### config.mk
export PLATFORM = asap7
export DESIGN_NAME = riscv_fetch_unit
export DESIGN_NICKNAME = d
export VERILOG_FILES = /design/src/rtl/riscv_fetch_unit.sv
export SDC_FILE = /design/constraint.sdc
export NUM_CORES = 1
export LEC_CHECK = 0
export BUFFER_PORTS_ARGS = -buffer_cell BUFx2_ASAP7_75t_R
export CAP_MARGIN = 15
export CORE_MARGIN = 1
export CORE_UTILIZATION = 43
export CORNER = BC
export DETAILED_ROUTE_END_ITERATION = 16
export PLACE_DENSITY = 0.74
export SETUP_SLACK_MARGIN = 5.0
export SYNTH_ARGS = -nofsm -noshare
export SYNTH_HDL_FRONTEND = slang
export SYNTH_SLANG_ARGS = --single-unit
### constraint.sdc
# times in ps, capacitances in fF
create_clock -name clock -period 329 [get_ports clock]
set_input_delay 65.8 -clock clock [delete_from_list [all_inputs] [get_ports clock]]
set_output_delay 65.8 -clock clock [all_outputs]
set_load 5 [all_outputs]
### src/rtl/riscv_fetch_unit.sv
// Instruction fetch front-end: PC generation, credit-limited imem requests,
// in-order prefetch FIFO and redirect handling with stale-response dropping.
module riscv_fetch_unit #(
    parameter int unsigned DEPTH   = 4,
    parameter int unsigned PC_W    = 16,
    parameter int unsigned INSTR_W = 32
) (
    input  logic               clock,
    input  logic               reset,
    input  logic               redirect,
    input  logic [PC_W-1:0]    redirect_pc,
    output logic               imem_req,
    output logic [PC_W-1:0]    imem_addr,
    input  logic               imem_gnt,
    input  logic               imem_rvalid,
    input  logic [INSTR_W-1:0] imem_rdata,
    output logic               out_valid,
    input  logic               out_ready,
    output logic [INSTR_W-1:0] out_instr,
    output logic [PC_W-1:0]    out_pc
);

    localparam int unsigned PTR_W = $clog2(DEPTH);
    localparam int unsigned CNT_W = PTR_W + 1;
    localparam int unsigned SUM_W = CNT_W + 1;
    localparam logic [PC_W-1:0]  PC_STEP = PC_W'(4);
    localparam logic [SUM_W-1:0] CREDITS = SUM_W'(DEPTH);

    logic [PC_W-1:0]    fetch_pc;
    logic [PC_W-1:0]    resp_pc;
    logic [PC_W-1:0]    target_pc;
    logic [INSTR_W-1:0] fifo_instr [DEPTH];
    logic [PC_W-1:0]    fifo_pc    [DEPTH];
    logic [PTR_W-1:0]   rd_ptr;
    logic [PTR_W-1:0]   wr_ptr;
    logic [CNT_W-1:0]   count;
    logic [CNT_W-1:0]   inflight;
    logic [CNT_W-1:0]   drop;
    logic               grant_c;
    logic               drop_c;
    logic               push_c;
    logic               pop_c;
    logic               unused_pc_bits;

    assign target_pc      = {redirect_pc[PC_W-1:2], 2'b00};
    assign unused_pc_bits = ^redirect_pc[1:0];

    // Issue only while buffered + outstanding entries leave room in the FIFO
    assign imem_req  = reset && !redirect &&
                       ((SUM_W'(count) + SUM_W'(inflight)) < CREDITS);
    assign imem_addr = fetch_pc;
    assign grant_c   = imem_req && imem_gnt;

    // Responses are discarded during a redirect or while stale ones remain
    assign drop_c    = imem_rvalid && (redirect || (drop != '0));
    assign push_c    = imem_rvalid && !drop_c;

    assign out_valid = reset && (count != '0) && !redirect;
    assign pop_c     = out_valid && out_ready;
    assign out_instr = fifo_instr[rd_ptr];
    assign out_pc    = fifo_pc[rd_ptr];

    always_ff @(posedge clock or negedge reset) begin
        if (!reset) begin
            fetch_pc   <= '0;
            resp_pc    <= '0;
            rd_ptr     <= '0;
            wr_ptr     <= '0;
            count      <= '0;
            inflight   <= '0;
            drop       <= '0;
            fifo_instr <= '{default: '0};
            fifo_pc    <= '{default: '0};
        end else begin
            inflight <= inflight + CNT_W'(grant_c) - CNT_W'(imem_rvalid);
            if (redirect) begin
                // Everything outstanding (minus one arriving now) becomes stale
                fetch_pc <= target_pc;
                resp_pc  <= target_pc;
                rd_ptr   <= '0;
                wr_ptr   <= '0;
                count    <= '0;
                drop     <= drop + inflight - CNT_W'(imem_rvalid);
            end else begin
                if (grant_c) begin
                    fetch_pc <= fetch_pc + PC_STEP;
                end
                if (imem_rvalid && (drop != '0)) begin
                    drop <= drop - CNT_W'(1);
                end
                if (push_c) begin
                    fifo_instr[wr_ptr] <= imem_rdata;
                    fifo_pc[wr_ptr]    <= resp_pc;
                    wr_ptr             <= wr_ptr + PTR_W'(1);
                    resp_pc            <= resp_pc + PC_STEP;
                end
                if (pop_c) begin
                    rd_ptr <= rd_ptr + PTR_W'(1);
                end
                count <= count + CNT_W'(push_c) - CNT_W'(pop_c);
            end
        end
    end

endmodule

Word-level counts from Yosys, hierarchy flattened
Index checks and enable logic that the tools add are counted.

Register bits after elaboration: 237. Input port bits: 54. Output and inout bits: 66. Logic and storage cells: 77.

$add $sub $neg: 12. $lt $le $gt $ge: 4. Multiplexer cells: 23. Bitwise gates (word level): 3. Reductions and logical operators: 20.

Operator list (number): $bwmux 128 (1); $mux 16 (7); $mux 32 (3); $bmux 32 s2 (1); $bwmux 64 (1); $demux 32 s2 (1); $add 16x3->16 const B (2); $bmux 16 s2 (1); $demux 16 s2 (1); $logic_and 1x1->1 (10); $mux 3 (3); $sub 3x1->3 (3); $mux 2 (4); $reduce_bool 2->1 (4); $add 3x1->3 (2); $ge 3x3->1 const B (2); $not 2->3 (2); $reduce_bool 3->1 (2); $add 2x1->2 const B (2); $add 3x3->4 (1); $lt 4x3->1 const B (1); $add 3x3->3 (1); $lt 3x1->1 const B (1); $sub 3x1->3 const B (1); other kinds (4) (5).

Longest topological paths before layout
Gate-level depths: netlist of run 1.

Depth in word-level cells: 8. Depth in mapped cells: 9.

Worst setup path after synthesis of run 1
No wires, ideal clock.

Kind: input to register. Start point: in imem_rvalid. End point: reg count[2]. Setup time: 14.6 ps. Data arrival time: 256.7 ps. Data required time: 314.4 ps. Slack: 57.6 ps. Cell stages on the path: 9. Path buffers: 2. Cell sequence: BUFx3 > AND4x2 > AND2x4 > BUFx2 > NOR2x1 > FAx1 > XNOR2x2 > XNOR2x2 > AND2x2.

Word-level cells in the longest chain between the ends: 6.

RTL lines: start, declared (line 15) `input logic imem_rvalid,`; $logic_and 1x1->1 (line 55) `assign drop_c = imem_rvalid && (redirect || (drop != '0));`; $logic_not 1->1 (line 56) `assign push_c = imem_rvalid && !drop_c;`; $logic_and 1x1->1 (*) (line 56); $add 3x1->3 (*) (line 100) `count <= count + CNT_W'(push_c) - CNT_W'(pop_c);`; $sub 3x1->3 (*) (line 100); $mux 3 (*) (line 76) `if (redirect) begin`; end signal, assigned (line 100); end, declared (line 36) `logic [CNT_W-1:0] count;`.

Every way passes the cells marked *; elsewhere a longest branch is shown, timed or not. A chain may end at the register's enable or synchronous reset.

Final worst setup path of run 1
Start point: reg rd_ptr[0]. End point: out out_instr[17].

Word-level cells in the longest chain between the ends: 4.

RTL lines: start, declared (line 34) `logic [PTR_W-1:0] rd_ptr;`; start signal, assigned (line 98) `rd_ptr <= rd_ptr + PTR_W'(1);`; $not 2->3 (implied by the code) (line 60) `assign out_instr = fifo_instr[rd_ptr];`; $bmux 32 s2 (line 60); $mux 32 (implied by the code) (2 in series) (line 60); end, declared (line 19) `output logic [INSTR_W-1:0] out_instr,`.

Every way passes these cells. The select of a mux whose other input is x is not followed.

==> results of run 1 <==
-- cells in the mapped netlist (all sizes together), types with 2 or more instances --
| cell type | n | area, um2 |
|---|---|---|
| AND2 | 82 | 7.23 |
| AND3 | 16 | 1.40 |
| AND4 | 35 | 3.59 |
| AND5 | 3 | 0.350 |
| AO21 | 196 | 17.1 |
| AO32 | 8 | 0.933 |
| AOI21 | 31 | 3.62 |
| AOI211 | 2 | 0.350 |
| BUF | 109 | 8.43 |
| DFFASRHQN | 225 | 85.3 |
| FA | 2 | 0.408 |
| INV | 123 | 5.38 |
| NAND2 | 145 | 12.7 |
| NOR2 | 55 | 4.81 |
| OA21 | 95 | 9.70 |
| OA211 | 46 | 5.37 |
| OAI21 | 3 | 0.350 |
| OR2 | 5 | 0.437 |
| OR3 | 14 | 1.22 |
| OR4 | 9 | 0.919 |
| OR5 | 3 | 0.350 |
| XNOR2 | 20 | 3.21 |
| XOR2 | 9 | 1.44 |
-- per-stage QoR --
step | hold WS [ps] | area (um2) | power [mW] | utilization, %
floorplan | 46.1 | 185 | 2.51 | -
global placement | 47.2 | 193 | 2.76 | 48.0
detailed placement | 47.2 | 193 | 2.77 | 48.0
CTS | 0.475 | 201 | 3.69 | 49.8
global route | 3.41 | 201 | 3.81 | 50.0
finish | 9.68 | 201 | 3.69 | 50.0
-- power by group --
group | total [mW] | internal, mW | leakage [nW] | switching (mW)
Combinational | 1.38 | 0.669 | 78.7 | 0.710
Sequential | 1.38 | 1.22 | 26.5 | 0.167
Clock | 0.925 | 0.556 | 6.25 | 0.369
-- timing repair --
item / CTS / global route
setup buffers: 3 / 3
endpoints found under the setup margin: 45 / 27
endpoints found under the hold margin: 0 / 2
pin swaps: 0 / 1
resized for setup: 0 / 8
hold buffers: 0 / 2
cloned: 0 / 0
-- how the worst min path moves through the flow --
stage / from / end / slack (ps) / depth (start not counted)
2_1_floorplan: fifo_instr[0] / fifo_instr[0] / 46 / 2
3_3_place_gp: fifo_instr[1] / fifo_instr[1] / 47 / 2
3_5_place_dp: fifo_instr[22] / fifo_instr[22] / 47 / 2
4_1_cts: redirect_pc[4] / resp_pc[4] / 0.5 / 3
5_1_grt: imem_rdata[29] / fifo_instr[61] / 3 / 2
6_report: imem_rdata[10] / fifo_instr[42] / 10 / 2
-- cells in the final DEF, fill, tap and decap left out, types with 34 or more instances in the layout --
cell         count
OA21x2          95
INVx1          123
NAND2x1        143
TIEHIx1        225
DFFASRHQNx1    225
BUFx2          121
AND2x2          81
NOR2x1          55
AND4x1          34
AO21x1         196
OA211x2         46
-- layout make-up --
cell class | count | area share (%)
flip-flops and latches | 225 | 42.4
multi-input cells | 783 | 37.9
repair buffers | 155 | 6.31
tie cells | 229 | 4.98
clock buffers | 45 | 3.56
inverters | 123 | 2.67
well taps | 148 | 2.14
clock inverters | 1 | 0.0507
-- state kept, by name, summed over array words and instances, names as in the netlist --
| register | flops |
|---|---|
| drop | 3 |
| fifo_pc | 56 |
| count | 3 |
| rd_ptr | 2 |
| resp_pc | 14 |
| fifo_instr | 128 |
| inflight | 3 |
| wr_ptr | 2 |
| imem_addr | 14 |
-- cells by family after synthesis --
family | Yosys count | synth area share [%]
AO/OA/AOI/OAI | 383 | 21.6
XOR/XNOR | 29 | 2.65
adder cells (fa/ha/maj) | 2 | 0.233
buffers and inverters | 232 | 7.87
flip-flops | 225 | 48.6
other | 2 | 0.0499
AND/OR/NAND/NOR | 369 | 19.0
-- metal layers --
layer	vias to the layer above	share of wire (%)	GRT usage, %
M3	711	49	18.0
M5	2	2.2	1.52
M1	4465	-	-
M6	0	0	0
M7	-	0	0
M2	6805	38	21.5
M4	88	11	2.18
==> results.cfg, run 1 <==
[status]
outcome = finished clean

[critical_path]
max_stage_delay_ps = 43
r2r_start = resp_pc[3]
startpoint = rd_ptr[0]
ff2ff_path_depth = 5
rrSetupSlack_ps = 75
worst-endpoint-required_ps = 263
cp.depth = 6
r2r-end = resp_pc[15]
path_buf_inv = 3
cp_slowest_cell = DFFASRHQNx1
crit_path_end_kind = primary output
start_kind = register
crit_type = register to primary output
critPathTopFamily = buffers and inverters
worstPathArrival_ps = 252
critical_path_peak_fanout = 52
path_cells = BUFx3, BUFx12f, NAND2x1, OA211x2, AO21x1, BUFx2
critPathCapture = out_instr[17]

[sta]
tns_ps = 0
rsz0062_at_grt = yes
setup_viol = 0
fin_skew_ps = 4.68
period_needed_ps = 318
finalWorstSetupSlack_ps = 11.1
tightest_slew_ps = 177
relSlewSlack_pct = 44.6
maxSlewViolCount = 0
finalCritPeriodShare_pct = 96.6
clock.fmax_mhz = 3150
hold_viol_final = 0

[worst_hold_path]
hold_class = primary input to register

[floorplanning]
rows = 74
die_h_um = 22.2
pin_count = 120
initial_core_util_pct = 43.6
die_width_um = 22.2
core_area_um2 = 402
die-area_um2 = 493

[cts]
root_buffer = BUFx4
clk_pin_slew_ps = 13
cts_tree = built
cts_buffer_depth = 3
clock_sinks = 225
htreeDepth = 1
clkLatencyLatePin_ps = 73
cts_made_buffers = 26

[global_route]
grt_usage_pct = 8.85
grt_pass1_wl_mm = 5.67
first_global_vias = 11007
grt_max_degree = 99
grt-ovfl-total = 0

[place]
io_buffers = 113
post-place-ws_ps = 48.6
dpl.cell_count = 1655
gp_congestion = 0.552
hpwl_mm = 2.32

[layout]
n_fill_cell = 2095
instances_no_fill = 1709
fin_nets = 1599
multi_input_area_um2 = 76.4
diodes = 0
regArea_um2 = 85.3
area_growth_syn_to_layout_pct = 14.8
layout-drive-gt1-share_pct = 29.7

[detailed_routing]
via_per_inst = 7.06
wl_m2_mm = 1.37
wl_per_cell_um = 2.12
m4_length_um = 400
num_vias = 12071
drt_iter0_markers = 249
drc = 0
drtAntennaViolNets = 0
wirelength_mm = 3.63
drtPass1Iterations = 4
wl_m3_mm = 1.78

[power_and_ir_drop]
ir_drop_mv = 4.77
p_per_area_nw_per_um2 = 18300
leakage_nw = 111

[synthesis]
ys_seq_area_share_pct = 48.6
synthCells = 1242
async_flop_share_pct = 100
synth_cell_types = 34
synth-seq-cells = 225
syn_area_per_cell_um2 = 0.141
synth_warnings = 1
synth_flop_cell = DFFASRHQNx1
syn-cell-area_um2 = 175

[flow_run]
maxCapViolCount = 0
No activity file was read; power rests on OpenSTA's default activity.
==> run 2, diff against run 1 <==
Settings changed: CORE_ASPECT_RATIO set to 0.9.
==> run 2 against run 1 <==
Non-clock buffer count decreased by 12; via count increased by 0.98%; sequential share of layout area decreased by 0.067 points; register-to-register slack got worse by 6 ps; setup slack got worse by 7.4 ps; final cell count decreased by 1.1%; first-iteration DRC count increased by 13%; combinational power about the same; core utilization increased by 0.25 points; clock power decreased by 2.5%; critical endpoint is now out_instr[20]; largest cell class unchanged.
==> results.cfg, run 2 (synthesized netlist as in run 1, its figures left out) <==
[cts]
clk_pin_slew_ps = 12
hold_buffers = 0
cts_made_buffers = 27
clkLatencyLatePin_ps = 73
htreeDepth = 1
clock_sinks = 225
cts_tree = built
root_buffer = BUFx4
cts_buffer_depth = 3

[power_and_ir_drop]
leakage_nw = 114
ir_drop_mv = 5.63
p_per_area_nw_per_um2 = 18200

[sta]
maxSlewViolCount = 0
clock.fmax_mhz = 3070
tightest_slew_ps = 236
fin_skew_ps = 4.82
setup_viol = 0
period_needed_ps = 325
tns_ps = 0
relSlewSlack_pct = 26.2
rsz0062_at_grt = yes
finalCritPeriodShare_pct = 98.9
hold_viol_final = 0

[critical_path]
crit_type = register to primary output
critical_path_peak_fanout = 47
cp_slowest_cell = DFFASRHQNx1
worst-endpoint-required_ps = 263
path_buf_inv = 3
worstPathArrival_ps = 259
crit_path_end_kind = primary output
cp.depth = 5
start_kind = register
path_cells = BUFx6f, BUFx24, OA211x2, AO21x1, BUFx3
max_stage_delay_ps = 42
ff2ff_path_depth = 6
critPathTopFamily = compound AO/OA/AOI/OAI gates

[worst_hold_path]
holdPathStages = 3
hold_class = primary input to register

[floorplanning]
pin_count = 120
initial_core_util_pct = 43.7
die_h_um = 21.2
die-area_um2 = 493
rows = 70
core_area_um2 = 401
die_width_um = 23.3

[layout]
largest_reg_flops = 128
fin_nets = 1588
top_regs = fifo_instr x128, fifo_pc x56
largest-register = fifo_instr
diodes = 0
final_util_pct = 50.3
layout-drive-gt1-share_pct = 29.9
area_growth_syn_to_layout_pct = 15.0
final_cell_mix = DFFASRHQNx1 (225), TIEHIx1 (225), AO21x1 (196)
n_fill_cell = 2032

[place]
gp_congestion = 0.548
hpwl_mm = 2.30
io_buffers = 113

[global_route]
grt_usage_pct = 8.89
grt-ovfl-total = 0
grt_pass1_wl_mm = 5.77
grt_max_degree = 126
first_global_vias = 11020

[detailed_routing]
drtPass1Iterations = 4
num_vias = 12189
m4_length_um = 450
via_per_inst = 7.21
drc = 0
drtAntennaViolNets = 0
drt_iter0_markers = 281
wl_m3_mm = 1.72
wl_m2_mm = 1.45
wl_per_cell_um = 2.21
wirelength_mm = 3.73

[status]
outcome = finished clean

[flow_run]
maxCapViolCount = 0
[run 2: cell count changes in the layout (fill, tap and decap cells not counted), moves of 2 or more]
cell,delta
BUFx24,+2
BUFx6f,-3
NAND2x2,+9
BUFx2,-10
BUFx12,-3
BUFx8,+3
BUFx16f,+3
NAND2x1,-9
[run 2: final timing paths]
kind	start	to	slack (ps)
setup reg to reg	drop[1]	fifo_instr[4]	69
hold reg to reg	fifo_instr[24]	fifo_instr[24]	48
min in group asynchronous	reset	fifo_pc[19]	34
max in group asynchronous	reset	imem_addr[11]	162
hold / removal	redirect_pc[4]	resp_pc[4]	8
setup / recovery	rd_ptr[0]	out_instr[20]	4
[run 2: per-stage QoR]
stage / area, um2 / power (mW) / std cells / setup WS, ps / hold WS, ps
6_report: 202 / 3.68 / 1691 / 3.71 / 7.57
5_1_grt: 202 / 3.80 / 1691 / 0.959 / 2.85
3_3_place_gp: 192 / 2.76 / 1635 / 50.0 / 47.3
3_5_place_dp: 192 / 2.77 / 1635 / 47.0 / 47.2
2_1_floorplan: 185 / 2.51 / 1469 / 57.6 / 46.1
4_1_cts: 200 / 3.67 / 1686 / 11.2 / 4.54
[run 2: repair_timing]
action,CTS,global route
pin swaps,0,10
resized for setup,0,23
setup buffers,2,2
cloned,1,3
endpoints found under the setup margin,16,42
[run 2: cell type report]
type	count	area, um2	share of cell area (%)
clock inverter	2	0.160	0.0795
tie	229	10.0	4.97
timing repair buffer	143	12.8	6.36
clock buffer	46	6.97	3.46
tap	140	4.08	2.02
inverter	123	5.38	2.67
multi-input combinational	783	76.9	38.2
sequential	225	85.3	42.3
[run 2: worst min-delay path: cells and delay by family]
family / cells / cell delay [ps]
AND/OR/NAND/NOR: 1 / 8
buffers and inverters: 1 / 12
AO/OA/AOI/OAI: 1 / 6
[run 2: power by group]
group / switching [mW] / leakage [nW] / total [mW] / internal [mW]
sequential: 0.178 / 26.5 / 1.40 / 1.22
clock: 0.371 / 5.99 / 0.902 / 0.531
combinational: 0.706 / 81.4 / 1.38 / 0.675
total: 1.26 / 114 / 3.68 / 2.42
[run 2: metal layers]
| metal | vias up | part of all wire (%) | GRT usage, % |
|---|---|---|---|
| M1 | 4444 | - | - |
| M2 | 6781 | 39 | 23.1 |
| M3 | 856 | 46 | 16.7 |
| M4 | 108 | 12 | 2.30 |
| M5 | 0 | 2.8 | 1.80 |
| M6 | 0 | 0 | 0 |
| M7 | - | 0 | 0 |
==> run 3, diff against run 2 <==
Settings changed: CELL_PAD_IN_SITES_DETAIL_PLACEMENT set to 1, CELL_PAD_IN_SITES_GLOBAL_PLACEMENT set to 1, PLACE_DENSITY 0.74 to 0.85.
==> run 3 against run 2 <==
Worst hold slack got worse by 2.5 ps; clock skew is 0.79 ps higher; clock power down 3.1%; non-clock buffer count up 6; setup slack worse by 0.13 ps; critical path type unchanged; register-to-register slack about the same; flip-flop and latch count did not move; highest routed layer unchanged; die area did not move; core utilization decreased by 0.16 points.
==> results.cfg, run 3 (synthesized netlist as in run 1, its figures left out) <==
[status]
outcome = finished clean

[detailed_routing]
drtPass1Iterations = 4
wl_m3_mm = 1.86
drc = 0
wl_per_cell_um = 2.26
wirelength_mm = 3.83
m4_length_um = 361
drtAntennaViolNets = 0
wl_m2_mm = 1.49
drt_iter0_markers = 275
via_per_inst = 7.25
num_vias = 12271

[critical_path]
critical_path_peak_fanout = 86
max_stage_delay_ps = 53
cp_slowest_cell = DFFASRHQNx1
critPathTopFamily = flip-flops
worst-endpoint-required_ps = 263
path_buf_inv = 2
r2r_start = resp_pc[2]
ff2ff_path_depth = 5
crit_type = register to primary output
crit_path_end_kind = primary output
path_cells = BUFx16f, NAND2x1, OA211x2, AO21x1, BUFx2
cp.depth = 5
rrSetupSlack_ps = 70
worstPathArrival_ps = 260
start_kind = register
r2r-end = resp_pc[15]

[sta]
rsz0062_at_grt = yes
tns_ps = 0
tightest_slew_ps = 250
clock.fmax_mhz = 3070
setup_viol = 0
hold_viol_final = 0
fin_skew_ps = 5.61
maxSlewViolCount = 0
relSlewSlack_pct = 21.7
finalCritPeriodShare_pct = 98.9
period_needed_ps = 325

[floorplanning]
die_width_um = 23.3
rows = 70
pin_count = 120
die-area_um2 = 493
die_h_um = 21.2
initial_core_util_pct = 43.7
core_area_um2 = 401

[place]
io_buffers = 113
gp_congestion = 0.542
hpwl_mm = 2.44

[global_route]
grt_max_degree = 113
grt_pass1_wl_mm = 6.07
first_global_vias = 11736
grt_usage_pct = 9.24
grt-ovfl-total = 0

[layout]
largest_reg_flops = 128
final_cell_mix = DFFASRHQNx1 (225), TIEHIx1 (225), AO21x1 (196)
top_regs = fifo_instr x128, fifo_pc x56
area_growth_syn_to_layout_pct = 14.6
fin_nets = 1594
diodes = 0
final_util_pct = 50.1
layout-drive-gt1-share_pct = 29.9
largest-register = fifo_instr

[cts]
root_buffer = BUFx4
cts_tree = built
cts_made_buffers = 27
clk_pin_slew_ps = 12
cts_buffer_depth = 3
clock_sinks = 225
htreeDepth = 1
clkLatencyLatePin_ps = 73

[flow_run]
maxCapViolCount = 0

[power_and_ir_drop]
ir_drop_mv = 4.77
leakage_nw = 112
p_per_area_nw_per_um2 = 18100
finalPower_mw = 3.65

[worst_hold_path]
hold_class = primary input to async pin
==> run 3: changes by cell type in the layout (fill, tap and decap cells not counted), sizes merged <==
cell,change
BUF,+3
INV,-2
==> run 3: worst register-to-register path, stage delays in order (launching register included) <==
cell         delay [ps]
DFFASRHQNx1          69
OR3x1                43
OR5x1                54
OR5x1                40
XOR2x2               26
AO21x1               13
==> run 3: cell type report <==
cell class	instances	area [um2]
fillers	2662	200
well taps	140	4.08
flip-flops and latches	225	85.3
inverters	123	5.38
multi-input cells	783	76.9
repair buffers	149	12.7
tie cells	229	10.0
clock buffers	43	6.71
==> run 3: worst max-delay path by stage <==
stage | to | startpoint
floorplan | count[2] | imem_rvalid
global placement | count[2] | imem_rvalid
detailed placement | count[2] | imem_rvalid
CTS | out_instr[11] | rd_ptr[0]
global route | out_instr[19] | rd_ptr[0]
finish | out_instr[16] | rd_ptr[0]
==> run 3: metal layers <==
metal	GRT usage, %	up-vias	share of wire [%]
M6	0	0	0
M5	1.83	0	2.9
M7	0	-	0
M4	1.82	113	9.4
M2	23.3	7050	39
M3	18.4	657	49
M1	-	4451	-
==> run 3: power breakdown <==
group	switching [mW]	internal [mW]
Sequential	0.181	1.22
Combinational	0.702	0.672
Clock	0.360	0.513
==> run 3: repair_timing <==
item | CTS | global route
gates cloned | 0 | 1
gates resized for setup | 5 | 29
setup endpoints to repair | 38 | 46
setup buffers | 0 | 7
hold buffers | 1 | 0
pin swaps | 0 | 10
hold endpoints to repair | 7 | 0
==> run 3: stage by stage <==
step	setup WS [ps]	std cells	hold WS (ps)	area, um2
6_report	3.58	1692	5.03	201
5_1_grt	-1.69	1692	1.41	201
4_1_cts	4.61	1684	1.76	199
3_5_place_dp	46.3	1640	47.3	192
3_3_place_gp	49.3	1640	47.2	192
2_1_floorplan	57.6	1469	46.1	185
